`src/rtl/line_burst_adaptor.sv`:
```
// Splits 256-bit cacheline requests into 4-beat 64-bit memory bursts and reassembles reads.
// Optional burst watchdog and sticky err_o enabled with `define LINE_ADAPTOR_ERR_EN.
module line_burst_adaptor #(
    parameter int s_offset = 5,
    parameter int s_beat   = 64
`ifdef LINE_ADAPTOR_ERR_EN
    ,
    parameter int TIMEOUT  = 255
`endif
) (
    input  logic                      clk,
    input  logic                      rst,
    input  logic [31:0]               line_addr_i,
    input  logic                      line_read_i,
    input  logic                      line_write_i,
    input  logic [(8<<s_offset)-1:0]  line_wdata_i,
    output logic [(8<<s_offset)-1:0]  line_rdata_o,
    output logic                      line_resp_o,
    output logic [31:0]               burst_addr_o,
    output logic                      burst_read_o,
    output logic                      burst_write_o,
    output logic [s_beat-1:0]         burst_wdata_o,
    input  logic [s_beat-1:0]         burst_rdata_i,
    input  logic                      burst_resp_i,
    output logic                      err_o
);

    localparam int LINE_W = 8 << s_offset;
    localparam int BEATS  = LINE_W / s_beat;
    localparam int CNT_W  = (BEATS > 1) ? $clog2(BEATS) : 1;
    localparam logic [CNT_W-1:0] LAST = CNT_W'(BEATS - 1);
    localparam logic [31:0] ALIGN_MASK = ~((32'd1 << s_offset) - 32'd1);

    typedef enum logic [1:0] {
        IDLE,
        RD_BURST,
        WR_BURST,
        DONE
    } state_e;

    state_e              state_q, state_d;
    logic [CNT_W-1:0]    cnt_q, cnt_d;
    logic [31:0]         addr_q, addr_d;
    logic [LINE_W-1:0]   wbuf_q, wbuf_d;
    logic [LINE_W-1:0]   rbuf_q, rbuf_d;
    logic                wd_hit;

`ifdef LINE_ADAPTOR_ERR_EN
    logic [7:0] wdog_q, wdog_d;
    logic       err_q, err_d;

    // Counts only stalled cycles inside a burst; idle/done states keep it cleared.
    always_comb begin
        wdog_d = '0;
        wd_hit = 1'b0;
        if ((state_q == RD_BURST || state_q == WR_BURST) && !burst_resp_i) begin
            if (wdog_q == 8'(TIMEOUT - 1)) begin
                wd_hit = 1'b1;
            end else begin
                wdog_d = wdog_q + 8'd1;
            end
        end
        err_d = err_q | wd_hit;
    end

    always_ff @(posedge clk or posedge rst) begin
        if (rst) begin
            wdog_q <= '0;
            err_q  <= 1'b0;
        end else begin
            wdog_q <= wdog_d;
            err_q  <= err_d;
        end
    end

    assign err_o = err_q;
`else
    assign wd_hit = 1'b0;
    assign err_o  = 1'b0;
`endif

    always_comb begin
        state_d = state_q;
        cnt_d   = cnt_q;
        addr_d  = addr_q;
        wbuf_d  = wbuf_q;
        rbuf_d  = rbuf_q;
        unique case (state_q)
            IDLE: begin
                if (line_write_i) begin
                    wbuf_d  = line_wdata_i;
                    addr_d  = line_addr_i & ALIGN_MASK;
                    cnt_d   = '0;
                    state_d = WR_BURST;
                end else if (line_read_i) begin
                    addr_d  = line_addr_i & ALIGN_MASK;
                    cnt_d   = '0;
                    state_d = RD_BURST;
                end
            end
            RD_BURST: begin
                if (burst_resp_i) begin
                    rbuf_d[cnt_q*s_beat +: s_beat] = burst_rdata_i;
                    cnt_d = cnt_q + CNT_W'(1);
                    if (cnt_q == LAST) begin
                        state_d = DONE;
                    end
                end else if (wd_hit) begin
                    cnt_d   = '0;
                    state_d = DONE;
                end
            end
            WR_BURST: begin
                if (burst_resp_i) begin
                    cnt_d = cnt_q + CNT_W'(1);
                    if (cnt_q == LAST) begin
                        state_d = DONE;
                    end
                end else if (wd_hit) begin
                    cnt_d   = '0;
                    state_d = DONE;
                end
            end
            DONE: begin
                state_d = IDLE;
            end
            default: begin
                state_d = IDLE;
            end
        endcase
    end

    always_ff @(posedge clk or posedge rst) begin
        if (rst) begin
            state_q <= IDLE;
            cnt_q   <= '0;
            addr_q  <= '0;
            wbuf_q  <= '0;
            rbuf_q  <= '0;
        end else begin
            state_q <= state_d;
            cnt_q   <= cnt_d;
            addr_q  <= addr_d;
            wbuf_q  <= wbuf_d;
            rbuf_q  <= rbuf_d;
        end
    end

    // Read data lives in its own buffer so writes never disturb the returned line.
    assign line_rdata_o  = rbuf_q;
    assign line_resp_o   = (state_q == DONE);
    assign burst_addr_o  = addr_q;
    assign burst_read_o  = (state_q == RD_BURST);
    assign burst_write_o = (state_q == WR_BURST);
    assign burst_wdata_o = (state_q == WR_BURST) ? wbuf_q[cnt_q*s_beat +: s_beat] : '0;

endmodule

```
`config.mk`:
```
export PLATFORM = ihp-sg13g2
export DESIGN_NAME = line_burst_adaptor
export DESIGN_NICKNAME = d
export VERILOG_FILES = /design/src/rtl/line_burst_adaptor.sv
export SDC_FILE = /design/constraint.sdc
export NUM_CORES = 1
export LEC_CHECK = 0
export ABC_CLOCK_PERIOD_IN_PS = 28900
export BUFFER_PORTS_ARGS = -buffer_cell sg13g2_buf_2
export CAP_MARGIN = 20
export CORE_ASPECT_RATIO = 1.1
export CORE_MARGIN = 30
export CORE_UTILIZATION = 55
export DETAILED_ROUTE_END_ITERATION = 12
export PLACE_DENSITY = 0.85
export SETUP_SLACK_MARGIN = 0.05
export SYNTH_ARGS = -nofsm -noshare
export SYNTH_HDL_FRONTEND = slang
export SYNTH_SLANG_ARGS = --single-unit
```
`constraint.sdc`:
```
create_clock -name clk -period 28.9 [get_ports clk]
set_clock_uncertainty 0.05 [all_clocks]
set_input_delay 8.67 -clock clk [delete_from_list [all_inputs] [get_ports clk]]
set_output_delay 8.67 -clock clk [all_outputs]
set_load 0.1 [all_outputs]
```
`ihp-sg13g2_excerpts/config.mk`:
```
# Excerpt of ihp-sg13g2/config.mk
# The design's config.mk overrides what is set with ?=.
export DONT_USE_CELLS += \
sg13g2_lgcp_1 \
sg13g2_sighold \
sg13g2_slgcp_1 \
sg13g2_dfrbp_2
export MIN_ROUTING_LAYER    ?= Metal2
export MAX_ROUTING_LAYER    ?= Metal5
```
`ihp-sg13g2_excerpts/tech.lef`:
```
# Excerpt of ihp-sg13g2/lef/sg13g2_tech.lef
LAYER Metal2
  TYPE ROUTING ;
  DIRECTION VERTICAL ;
  PITCH 0.48 ;
  WIDTH 0.20 ;
END Metal2
LAYER Metal3
  TYPE ROUTING ;
  DIRECTION HORIZONTAL ;
  PITCH 0.42 ;
  WIDTH 0.20 ;
END Metal3
LAYER Metal4
  TYPE ROUTING ;
  DIRECTION VERTICAL ;
  PITCH 0.48 ;
  WIDTH 0.20 ;
END Metal4
LAYER Metal5
  TYPE ROUTING ;
  DIRECTION HORIZONTAL ;
  PITCH 0.42 ;
  WIDTH 0.20 ;
END Metal5
# Excerpt of ihp-sg13g2/lef/sg13g2_stdcell.lef
SITE CoreSite
  CLASS CORE ;
  SIZE 0.48 BY 3.78 ;
END CoreSite
```
`ihp-sg13g2_excerpts/setRC.tcl`:
```
# Excerpt of ihp-sg13g2/setRC.tcl
# kohm/um and pF/um, for estimates until the routed wires are extracted.
set_layer_rc -layer Metal2 -resistance 2.53519E-03 -capacitance 1.69121E-04
set_layer_rc -layer Metal3 -resistance 1.54329E-03 -capacitance 1.82832E-04
set_layer_rc -layer Metal4 -resistance 6.31424E-04 -capacitance 1.66454E-04
set_layer_rc -layer Metal5 -resistance 6.84051E-04 -capacitance 8.57431E-05
set_wire_rc -signal -resistance 2.07259E-03 -capacitance 1.73072E-04
set_wire_rc -clock -resistance 2.48603E-03 -capacitance 1.44812E-04
```
`ihp-sg13g2_excerpts/cells.lib`:
```
/* Excerpt of the cell library that the flow read, with its values unchanged. It holds, for a
   selection of cell families, the type with the most instances after synthesis of the first run. It
   also covers part of the worst setup path after layout of the first run. Some of that path's arcs
   have their delay table, with only the index points near the path's slews and loads. Where several
   tables fit an arc's edges, the slowest sets its delay; tables that set no delay on this path are
   left out. The other tables are samples, cut to their first index points. Other cells, attributes
   and tables are omitted. */
/* ihp-sg13g2/lib/sg13g2_stdcell_typ_1p20V_25C.lib */
library (sg13g2_stdcell_typ_1p20V_25C) {
  delay_model : table_lookup;
  capacitive_load_unit (1,pf);
  leakage_power_unit : "1pW";
  time_unit : "1ns";
  voltage_unit : "1V";
  input_threshold_pct_fall : 50;
  input_threshold_pct_rise : 50;
  nom_temperature : 25;
  nom_voltage : 1.2;
  output_threshold_pct_fall : 50;
  output_threshold_pct_rise : 50;
  slew_lower_threshold_pct_fall : 20;
  slew_lower_threshold_pct_rise : 20;
  slew_upper_threshold_pct_fall : 80;
  slew_upper_threshold_pct_rise : 80;
  operating_conditions (sg13g2_stdcell_typ_1p20V_25C) {
    process : 1;
    temperature : 25;
    voltage : 1.2;
  }
  power_lut_template (POWER_7x7ds1) {
    variable_1 : input_transition_time;
    variable_2 : total_output_net_capacitance;
  }
  lu_table_template (TIMING_DELAY_7x7ds1) {
    variable_1 : input_net_transition;
    variable_2 : total_output_net_capacitance;
  }
  power_lut_template (passive_POWER_7x1ds1) {
    variable_1 : input_transition_time;
  }
  cell (sg13g2_and2_1) {
    area : 9.072;
    cell_leakage_power : 137.61;
    pin (X) {
      direction : "output";
      function : "(A*B)";
      timing () {
        related_pin : "B";
        timing_sense : positive_unate;
        timing_type : combinational;
        cell_rise (TIMING_DELAY_7x7ds1) {
          index_1 ("0.0186, 0.0966");
          index_2 ("0.001, 0.0234, 0.039");
          values ( \
            "0.0708644, 0.139707, 0.183297", \
            "0.101782, 0.171414, 0.21506" \
          );
        }
      }
    }
    pin (A) {
      direction : "input";
      capacitance : 0.00254256;
    }
    pin (B) {
      direction : "input";
      capacitance : 0.00253612;
    }
  }
  cell (sg13g2_buf_1) {
    area : 7.2576;
    pin (X) {
      direction : "output";
      function : "A";
      timing () {
        related_pin : "A";
        timing_sense : positive_unate;
        timing_type : combinational;
        cell_rise (TIMING_DELAY_7x7ds1) {
          index_1 ("0.174, 0.3294");
          index_2 ("0.0234, 0.039, 0.0648, 0.108");
          values ( \
            "0.170779, 0.214343, 0.286279, 0.406452", \
            "0.202704, 0.246186, 0.317797, 0.437829" \
          );
        }
      }
    }
    pin (A) {
      direction : "input";
      capacitance : 0.00226339;
    }
  }
  cell (sg13g2_buf_2) {
    area : 9.072;
    pin (X) {
      direction : "output";
      function : "A";
      timing () {
        related_pin : "A";
        timing_sense : positive_unate;
        timing_type : combinational;
        cell_rise (TIMING_DELAY_7x7ds1) {
          index_1 ("0.0186, 0.0966, 0.174");
          index_2 ("0.078, 0.1296");
          values ( \
            "0.169967, 0.241918", \
            "0.20844, 0.280341", \
            "0.234213, 0.306203" \
          );
        }
      }
    }
    pin (A) {
      direction : "input";
      capacitance : 0.00261926;
    }
  }
  cell (sg13g2_buf_4) {
    area : 14.5152;
    cell_leakage_power : 337.354;
    pin (X) {
      direction : "output";
      function : "A";
    }
    pin (A) {
      direction : "input";
      capacitance : 0.00370215;
    }
  }
  cell (sg13g2_dfrbpq_1) {
    area : 48.9888;
    cell_leakage_power : 510.516;
    pin (Q) {
      direction : "output";
      function : "IQ";
      timing () {
        related_pin : "CLK";
        timing_sense : non_unate;
        timing_type : rising_edge;
        cell_rise (TIMING_DELAY_7x7ds1) {
          index_1 ("0.0186, 0.0966");
          index_2 ("0.0648, 0.108");
          values ( \
            "0.336742, 0.456284", \
            "0.374646, 0.494267" \
          );
        }
      }
    }
    pin (CLK) {
      direction : "input";
      capacitance : 0.00276968;
      internal_power () {
        rise_power (passive_POWER_7x1ds1) {
          index_1 ("0.0186, 0.0966, 0.174");
          values ( \
            "0.0110468, 0.0106605, 0.0106869" \
          );
        }
      }
    }
    pin (D) {
      direction : "input";
      capacitance : 0.00141962;
    }
    pin (RESET_B) {
      direction : "input";
      capacitance : 0.00508666;
    }
    ff (IQ,IQN) {
      clear : "RESET_B'";
      clocked_on : "CLK";
      next_state : "D";
    }
  }
  cell (sg13g2_mux2_1) {
    area : 18.144;
    cell_leakage_power : 246.339;
    pin (X) {
      direction : "output";
      function : "(!S*A0)+(S*A1)";
      internal_power () {
        related_pin : "S";
        rise_power (POWER_7x7ds1) {
          index_1 ("0.0186, 0.0966");
          index_2 ("0.001, 0.0234");
          values ( \
            "0.00907677, 0.00945737", \
            "0.00898543, 0.00934673" \
          );
        }
      }
    }
    pin (A0) {
      direction : "input";
      capacitance : 0.00278055;
    }
    pin (A1) {
      direction : "input";
      capacitance : 0.00288461;
    }
    pin (S) {
      direction : "input";
      capacitance : 0.00505031;
    }
  }
  cell (sg13g2_mux4_1) {
    area : 38.1024;
    pin (X) {
      direction : "output";
      function : "(A0*(!S0*!S1))+(A1*(S0*!S1))+(A2*(!S0*S1))+(A3*(S0*S1))";
      timing () {
        related_pin : "S1";
        timing_sense : positive_unate;
        timing_type : combinational;
        when : "(!A1 * A3 * S0)";
        cell_rise (TIMING_DELAY_7x7ds1) {
          index_1 ("0.174, 0.3294");
          index_2 ("0.001, 0.0234");
          values ( \
            "0.123719, 0.20492", \
            "0.151927, 0.23645" \
          );
        }
      }
    }
    pin (A0) {
      direction : "input";
      capacitance : 0.0027824;
    }
    pin (A1) {
      direction : "input";
      capacitance : 0.00275974;
    }
    pin (A2) {
      direction : "input";
      capacitance : 0.00278105;
    }
    pin (A3) {
      direction : "input";
      capacitance : 0.00284281;
    }
    pin (S0) {
      direction : "input";
      capacitance : 0.00824878;
    }
    pin (S1) {
      direction : "input";
      capacitance : 0.00501805;
    }
  }
}
```
* Word-level counts from Yosys, hierarchy flattened
Cells that the tools add are included.
** Storage, ports and cells
- Register bits after elaboration :: 548
- Latch bits :: 0
- Bits in writable memories :: 0
- Bits in read-only memories :: 0
- Input port bits :: 357
- Output and inout port bits :: 356
- Logic and storage cells :: 39
- Memories :: 0
** Operators by class
- $add $sub $neg :: 2
- Multiply operators :: 0
- Divide/modulo/power cells :: 0
- Order comparisons :: 0
- Equal/unequal tests :: 7
- Shift-type cells :: 3
- Multiplexer cells :: 13
- Bitwise gates (word level) :: 0
- Reduce and logical (&&, ||, !) cells :: 9
** Operators by type and width (count)
- bitwise mux 256 bit :: 1
- variable shift 64 x 34 -> 256 bit, first input constant :: 1
- variable part select 256 x 9 -> 64 bit :: 1
- variable part select 64 x 34 -> 256 bit :: 1
- two-way mux 32 bit :: 2
- two-way mux 64 bit :: 1
- negator 8 -> 34 bit :: 1
- two-way mux 2 bit :: 7
- equality test 2 bit, second input constant :: 3
- one-hot mux 2 bit (3 select lines) :: 1
- AND reduction 2 bit :: 3
- AND reduction 3 bit :: 2
- inequality test 2 x 1 -> 1 bit, second input constant :: 2
- one-hot mux 2 bit (2 select lines) :: 1
- nonzero test 2 bit :: 2
- inequality test 3 bit, second input constant :: 1
- adder 2 x 1 -> 2 bit, second input constant :: 1
- equality test 2 x 1 -> 1 bit, second input constant :: 1
- logical NOT 2 bit :: 1
- OR reduction 2 bit :: 1

* Depth between registers and ports, before layout
Gate-level depths: netlist of the first run.
- Word-level depth :: 4
- Mapped depth :: 8
- Depth with buffers taken out :: 5

* Worst setup path after synthesis of the first run
Ideal clock, no wire load.
- Path kind :: flip-flop to output port
- Start :: register state_q[1]
- End :: output port burst_wdata_o[54]
- Data arrival time :: 1.285 ns
- Setup slack :: 18.895 ns
- Cell stages (with the launch flop) :: 6
- Buffers on the path :: 2
- Cell sequence :: dfrbpq_1 -> buf_16 -> inv_1 -> nor2_1 -> buf_1 -> and2_1
** Between the ends
- Word-level cells in the longest chain between the ends :: 2
** Ends and longest elaborated chain
- start: declaration :: RTL line 41 : state_e state_q, state_d;
- start signal: assignment :: RTL line 141 : state_q <= state_d;
- equality test 2 bit
- named net burst_write_o :: RTL line 21 : output logic burst_write_o,
- two-way mux 64 bit :: RTL line 155 : assign burst_wdata_o = (state_q == WR_BURST) ? wbuf_q[cnt_q*s_beat +: s_beat] : '0;
- end: declaration :: RTL line 22 : output logic [s_beat-1:0] burst_wdata_o,
The timed path passes the listed nets, and every way through them passes these cells.

* Worst setup path after layout of the first run
- Start :: register cnt_q[0]
- End :: output port burst_wdata_o[56]
** Between the ends
- Word-level cells in the longest chain between the ends :: 2
** Ends and longest elaborated chain
- start: declaration :: RTL line 42 : logic [CNT_W-1:0] cnt_q, cnt_d;
- start signal: assignment :: RTL line 142 : cnt_q <= cnt_d;
- variable part select 256 x 9 -> 64 bit :: RTL line 155
- two-way mux 64 bit :: RTL line 155
No other way between the ends.

* The excerpt's cells in the synthesized netlist of the first run
** Cells by type
- dfrbpq_1 :: count 543, area 26600.9 µm²
- mux2_1 :: count 539, area 9779.6 µm²
- mux4_1 :: count 64, area 2438.6 µm²
- and2_1 :: count 64, area 580.6 µm²
- buf_4 :: count 23, area 333.8 µm²
- buf_2 :: count 18, area 163.3 µm²
- buf_1 :: count 12, area 87.1 µm²
- other types (18) :: count 81, area 1749.0 µm²
- total :: count 1344, area 41732.9 µm²

* Worst setup path after layout of the first run, arc by arc
With extracted wires. A load is pins plus wire; the timer also models wire resistance, so a delay can differ from the table's value at that load.
** Start of the path
- Path kind :: flip-flop to output port
- Launch clock arrival :: 0.3273 ns
** Arcs
- dfrbpq_1 :: arc CLK -> Q, edge in and out rise -> rise, input wire delay 0.0000 ns, slew at the input 0.0249 ns, load capacitance 0.0771 pF, arc delay 0.3724 ns
- buf_1 :: arc A -> X, edge in and out rise -> rise, input wire delay 0.0018 ns, slew at the input 0.3149 ns, load capacitance 0.0455 pF, arc delay 0.2609 ns
- buf_1 :: arc A -> X, edge in and out rise -> rise, input wire delay 0.0007 ns, slew at the input 0.1911 ns, load capacitance 0.0618 pF, arc delay 0.2802 ns
- buf_1 :: arc A -> X, edge in and out rise -> rise, input wire delay 0.0020 ns, slew at the input 0.2561 ns, load capacitance 0.0708 pF, arc delay 0.3179 ns
- buf_1 :: arc A -> X, edge in and out rise -> rise, input wire delay 0.0020 ns, slew at the input 0.2920 ns, load capacitance 0.0602 pF, arc delay 0.2968 ns
- mux4_1 :: arc S1 -> X, edge in and out rise -> rise, input wire delay 0.0009 ns, slew at the input 0.2497 ns, load capacitance 0.0076 pF, arc delay 0.1618 ns
- and2_1 :: arc B -> X, edge in and out rise -> rise, input wire delay 0.0001 ns, slew at the input 0.0558 ns, load capacitance 0.0143 pF, arc delay 0.1264 ns
- buf_2 :: arc A -> X, edge in and out rise -> rise, input wire delay 0.0003 ns, slew at the input 0.0711 ns, load capacitance 0.1168 pF, arc delay 0.2462 ns
** At the end point
- Data arrival time :: 2.4036 ns
- Data required time :: 20.1800 ns
- Setup slack :: 17.7764 ns

==> metrics.md, run 1 <==
| Metric | Value |
|---|---|
| Initial antenna violation count | `0` |
| Leading area contributor after synthesis | `dfrbpq_1` |
| RSZ-0062 raised after global routing | `no` |
| Metal4 routed WL | `2121 um` |
| Fin. max-slew vios | `0` |
| Worst Setup End Kind | `primary output` |
| All-Layer GR Usage | `11.98%` |
| Die ar. | `112600 um^2` |
| Post-cts resize count | `0` |
| Top-count cell post-synth | `dfrbpq_1` |
| Largest family of logic cells by synthesized area | `multiplexers` |
| Overflow after GRT | `0` |
| Metal3 wire length | `54020 um` |
| Cell Chain, Critical Path | `buf_1 > buf_1 > buf_1 > buf_1 > mux4_1 > and2_1 > buf_2` |
| Seq/Total Area, Yosys | `63.74%` |
| Most frequent cell on the critical path | `buf_1` |
| Critical path's slowest cell | `dfrbpq_1` |
| TritonCTS clock tree | `done` |
| Bufs and invs on worst path | `5` |
| Chip width | `322.6 um` |
| Post-synthesis xor/xnor area fraction | `0%` |
| Mux share of post-synthesis cell area | `29.28%` |
| Drc violations | `0` |
| Vias in the first global route | `16.15k` |
| Max-cap violations | `0` |
| Max FO, Critical Path | `8` |
| Synth top cells by count | `dfrbpq_1 (543), mux2_1 (539), and2_1 (64), mux4_1 (64), buf_4 (23)` |
| Status | `finished with violations` |
| Critical path type | `flop to primary output` |
| DR WL/cell | `47.94 um` |
| Crit path arrival time | `2.40 ns` |
| Worst skew pair latency | `0.33 ns` |
| Final setup TNS | `0 ns` |
| Failing checks | `max-fanout violations` |
| Dpl ws | `18.04 ns` |
| CTS clk-pin slew, worst paths | `0.02 ns` |
| Synth unique cells | `25` |
| I/O Buffers | `701` |
| Worst VDD drop | `736.7 uV` |
| Final setup fails | `0` |
| ANT cells | `0` |
| Power Density | `75.55 nW/um^2` |
| WHS | `0.2640 ns` |
| CTS max path bufs | `3` |
| Root Buffer | `buf_16` |
| Post-CTS setup buffers | `0` |
| Die Ht | `348.9 um` |
| Synth top area share | `63.74%` |
| CTS Hold Bufs | `0` |
| Setup ws final | `17.78 ns` |
| H-tree depth | `4` |
| Synth Instances | `1344` |
| Simple-Gate Fraction of Synth Area | `1.869%` |
| DR top layer | `Metal5` |
| Vias/cell | `6.570` |
| Placed Instances | `2160` |
| Post-route ant nets | `0` |
| Std-Cell Rows | `76` |
| Syn Std Cell Area | `41730 um^2` |
| Critical Path RT | `20.18 ns` |
| Slew of the pin with the lowest slew margin | `0.4524 ns` |
| Routed WL | `108200 um` |
| DRT Pass-1 Iters | `4` |
| RD Place Congestion | `0.6626` |
| Max Freq | `89.90 MHz` |
| HP Class | `flop to flop` |
| Syn_area_per_cell | `31.05 um^2` |
| CTS sink count | `543` |
| Relative slew slack | `81.96%` |
| Final hold violation count | `0` |
| Tap Cells | `0` |
| Initial cell density of the core | `55.43%` |
| Max-fanout violation count | `1` |
| Largest cells by area after synthesis | `dfrbpq_1 (64%), mux2_1 (23%), mux4_1 (5.8%), buf_16 (2.1%), and2_1 (1.4%)` |
| WL Metal2 | `51880 um` |
| FF+latch count, synth | `543` |
| Drt initial violations | `932` |
| Layout Cells excl Fill | `2258` |
| Crit path time final | `11.12 ns` |
| Primary FF master, synth | `dfrbpq_1` |
| Via count | `14.84k` |
| Pin count of the biggest net entering global routing | `17` |
| Critical path's largest stage delay | `0.37 ns` |
| Nets | `2604` |
| Hpwl dp | `86550 um` |
| Warnings, synthesis | `1` |
| First-pass GRT wire length | `147700 um` |
| I/O pin total | `713` |
| Crit-path leading delay family | `buffers and inverters` |
| Critical Path Start Type | `flop` |
| Compound-gate portion of the synthesized area | `0.3042%` |
| Core area | `75290 um^2` |
| Leakage power | `1982 nW` |
| Share of layout cells above drive strength 1 | `35.65%` |
| Period utilisation layout | `38.49%` |
| Area grow syn2layout | `24.72%` |
| # fillers | `2827` |
| Total CTS buffers | `85` |
## power by group
group,internal (W),switching [W]
Combinational,0.000474,0.00106
Clock,0.000487,0.000229
Sequential,0.00153,0.000147
## per-stage QoR
stage | utilization [%] | instance area [um^2] | power [W]
after floorplan | - | 41770 | 0.002917
after global placement | 63.28 | 47640 | 0.003167
after detailed placement | 63.28 | 47640 | 0.003198
after CTS | 69.13 | 52050 | 0.003927
after global routing | 69.13 | 52050 | 0.004023
final | 69.13 | 52050 | 0.003932
## cell type report
cell class	count	area [um^2]	area share [%]
inverter	6	34.47	0.06623
clock inverter	1	5.443	0.01046
clock buffer	97	4400	8.453
timing repair buffer	905	7840	15.06
multi-input combinational	700	13130	25.22
tie	6	43.55	0.08366
sequential	543	26600	51.11
## path summary, 6_finish.rpt
kind	start	to	slack, ns	depth (start not counted)
setup / recovery	cnt_q[0]	burst_wdata_o[56]	17.78	7
hold / removal	line_rdata_o[16]	line_rdata_o[16]	0.26	1
setup reg to reg	cnt_q[0]	line_rdata_o[99]	26.34	8
hold reg to reg	line_rdata_o[16]	line_rdata_o[16]	0.26	1
max in group asynchronous	rst	line_rdata_o[16]	18.42	9
min in group asynchronous	rst	burst_addr_o[17]	8.71	2
## cells in the final DEF (no fill, tap or decap), types with 3 or more instances in the layout
master / instances
and2_1: 64
tielo: 6
buf_16: 97
o21ai_1: 9
dfrbpq_1: 543
mux2_1: 539
nor2_1: 6
buf_2: 701
inv_1: 6
buf_1: 204
nor3_2: 3
mux4_1: 64
## routing by layer
layer / up-vias / global-route usage [%]
Metal1: 7183 / -
Metal2: 7346 / 26.90
Metal3: 294 / 21.20
Metal4: 13 / 0.1989
Metal5: - / 0.07639
## state kept, by name, indices dropped and copies added (netlist names)
name,flops
burst_addr_o,27
cnt_q,2
line_rdata_o,256
state_q,2
wbuf_q,256
## worst register-to-register path, stage by stage, from the launching register on
cell and delay, ns:
dfrbpq_1 0.37, buf_1 0.25, inv_1 0.08, nor3_2 0.32, buf_1 0.35, buf_1 0.31
buf_1 0.25, buf_1 0.24, mux2_1 0.21
## cells by family after synthesis
logic type | count (synthesis)
multiplexers | 603
AO/OA/AOI/OAI | 13
other | 1
AND/OR/NAND/NOR | 84
buffers and inverters | 100
flip-flops | 543
No activity file was read; power rests on OpenSTA's default activity.
==> inputs of run 2 (changes only) <==
--- a/config.mk
+++ b/config.mk
@@ -5,14 +5,14 @@
 export SDC_FILE = /design/constraint.sdc
 export NUM_CORES = 1
 export LEC_CHECK = 0
-export ABC_CLOCK_PERIOD_IN_PS = 28900
+export ABC_CLOCK_PERIOD_IN_PS = 10900
 export BUFFER_PORTS_ARGS = -buffer_cell sg13g2_buf_2
 export CAP_MARGIN = 20
 export CORE_ASPECT_RATIO = 1.1
 export CORE_MARGIN = 30
-export CORE_UTILIZATION = 55
+export CORE_UTILIZATION = 53
 export DETAILED_ROUTE_END_ITERATION = 12
-export PLACE_DENSITY = 0.85
+export PLACE_DENSITY = 0.83
 export SETUP_SLACK_MARGIN = 0.05
 export SYNTH_ARGS = -nofsm -noshare
 export SYNTH_HDL_FRONTEND = slang
==> constraint.sdc (replaced) <==
create_clock -name clk -period 10.9 [get_ports clk]
set_clock_uncertainty 0.05 [all_clocks]
set_input_delay 3.27 -clock clk [delete_from_list [all_inputs] [get_ports clk]]
set_output_delay 3.27 -clock clk [all_outputs]
set_load 0.1 [all_outputs]
==> metrics.md, run 2 (synthesized netlist as in run 1, its figures left out) <==
| Metric | Value |
|---|---|
| CTS sink count | `543 (unchanged)` |
| Worst Setup End Kind | `primary output` |
| Max-cap violations | `0 (unchanged)` |
| Max Freq | `166.7 MHz` |
| H-tree depth | `4 (unchanged)` |
| Cell Chain, Critical Path | `buf_1 > buf_1 > buf_1 > buf_1 > buf_1 > mux4_1 > and2_1 > buf_2` |
| Failing checks | `max-fanout violations` |
| All-Layer GR Usage | `12.40% (+0.42 points)` |
| Post-route ant nets | `0 (unchanged)` |
| Std-Cell Rows | `77 (+1.3%)` |
| Tap Cells | `0 (unchanged)` |
| Hpwl dp | `91730 um (+6.0%)` |
| Chip width | `327.6 um (+1.5%)` |
| Final setup fails | `0 (unchanged)` |
| Drt initial violations | `770 (-17%)` |
| Core area | `77680 um^2 (+3.2%)` |
| Area grow syn2layout | `24.72% (about the same)` |
| Drc violations | `0 (unchanged)` |
| Initial cell density of the core | `53.73% (-1.7 points)` |
| Vias/cell | `6.430 (-2.1%)` |
| Max FO, Critical Path | `8 (unchanged)` |
| Share of layout cells above drive strength 1 | `35.70% (+0.044 points)` |
| Leakage power | `2127 nW (+7.4%)` |
| Relative slew slack | `82.07% (+0.11 points)` |
| Fin. max-slew vios | `0 (unchanged)` |
| Routed WL | `114400 um (+5.7%)` |
| I/O pin total | `713 (unchanged)` |
| Crit path arrival time | `2.68 ns (+0.28 ns)` |
| Die Ht | `354.3 um (+1.5%)` |
| Placed Instances | `2160 (unchanged)` |
| Total CTS buffers | `85 (unchanged)` |
| Final setup TNS | `0 ns (unchanged)` |
| Max-fanout violation count | `1 (unchanged)` |
| Period utilisation layout | `55.02%` |
| DRT Pass-1 Iters | `4 (unchanged)` |
| First-pass GRT wire length | `156300 um (+5.8%)` |
| Post-cts resize count | `0 (unchanged)` |
| Worst skew pair latency | `0.33 ns (about the same)` |
| Post-CTS setup buffers | `0 (unchanged)` |
| Final Cell Area | `52050 um^2 (about the same)` |
| Commonest non-fill, non-tap cell in the layout | `buf_2` |
| CTS Hold Bufs | `0 (unchanged)` |
| Overflow after GRT | `0 (unchanged)` |
| Via count | `14.52k (-2.1%)` |
| Worst VDD drop | `3144 uV (+330%)` |
| Initial antenna violation count | `0 (unchanged)` |
| Status | `finished with violations` |
| CTS max path bufs | `3 (unchanged)` |
| Nets | `2604 (unchanged)` |
| Final hold violation count | `0 (unchanged)` |
| Most frequent cells in the layout | `buf_2 (701), dfrbpq_1 (543), mux2_1 (539), buf_1 (204), buf_16 (97)` |
| Critical Path Start Type | `flop` |
| Vias in the first global route | `16.29k (+0.87%)` |
| Critical path's largest stage delay | `0.37 ns (about the same)` |
| Crit path time final | `5.997 ns` |
| HP Class | `flop to flop` |
| Most frequent cell on the critical path | `buf_1` |
| I/O Buffers | `701 (unchanged)` |
| TritonCTS clock tree | `done` |
| Slew of the pin with the lowest slew margin | `0.4497 ns (-0.002707 ns)` |
| Critical path's slowest cell | `buf_1` |
| Die ar. | `116100 um^2 (+3.1%)` |
| RD Place Congestion | `0.6944 (+4.8%)` |
| Root Buffer | `buf_16` |
| Layout Cells excl Fill | `2258 (unchanged)` |
| ANT cells | `0 (unchanged)` |
| CTS clk-pin slew, worst paths | `0.03 ns (about the same)` |
| Critical Path RT | `7.58 ns (-12.60 ns)` |
| Placed Area | `47650 um^2 (about the same)` |
| DR WL/cell | `50.67 um (+5.7%)` |
| Power Density | `201.1 nW/um^2 (+170%)` |
| Critical path type | `flop to primary output` |
| RSZ-0062 raised after global routing | `no` |
| Pin count of the biggest net entering global routing | `17 (unchanged)` |
## run 2: cell types whose count changed in the layout (fill, tap and decap cells not counted)
cell,previous run,this run
inv_1,6,5
inv_2,1,2
## run 2: power breakdown
group / total [W] / internal, W / switching [W]
registers: 0.00447 / 0.00406 / 0.000401
logic: 0.00409 / 0.00125 / 0.00284
clock network: 0.00191 / 0.00129 / 0.000613
## run 2: through the flow
| step | utilization, % | hold WS [ns] | worst slack [ns] | power [W] |
|---|---|---|---|---|
| 3_5_place_dp | 61.34 | 0.2585 | 5.213 | 0.008503 |
| 6_report | 67.01 | 0.2627 | 4.903 | 0.01047 |
| 5_1_grt | 67.01 | 0.2691 | 4.700 | 0.01072 |
| 4_1_cts | 67.01 | 0.2659 | 4.839 | 0.01045 |
| 3_3_place_gp | 61.34 | 0.2574 | 5.265 | 0.008425 |
| 2_1_floorplan | - | 0.2487 | 2.789 | 0.007672 |
## run 2: path summary, 6_finish.rpt
path	start	endpoint	slack (ns)	cells past startpoint
setup / recovery	cnt_q[1]	burst_wdata_o[43]	4.90	8
hold / removal	line_rdata_o[164]	line_rdata_o[164]	0.26	1
setup reg to reg	state_q[1]	wbuf_q[45]	8.11	12
hold reg to reg	line_rdata_o[164]	line_rdata_o[164]	0.26	1
max in group asynchronous	rst	wbuf_q[45]	5.94	9
min in group asynchronous	rst	line_rdata_o[127]	3.20	2
## run 2: cell type report
type	count	area, um^2
Clock buffer	97	4400
Clock inverter	1	5.443
Fill cell	3046	25630
Inverter	6	36.29
Multi-Input combinational cell	700	13130
Sequential cell	543	26600
Tie cell	6	43.55
Timing Repair Buffer	905	7840
## run 2: critical path, delay by kind of cell (launching register included)
family | cells | cell delay (ns)
DFF | 1 | 0.18
buffers and inverters | 6 | 1.74
and+or+nand+nor | 1 | 0.12
muxes | 1 | 0.31
## run 2: layer usage
metal,vias to the layer above,GRT usage (%),wire length [um]
Metal5,-,0.07642,234
Metal1,7200,-,-
Metal3,169,25.85,67250
Metal2,7139,23.14,46020
Metal4,11,0.05065,907
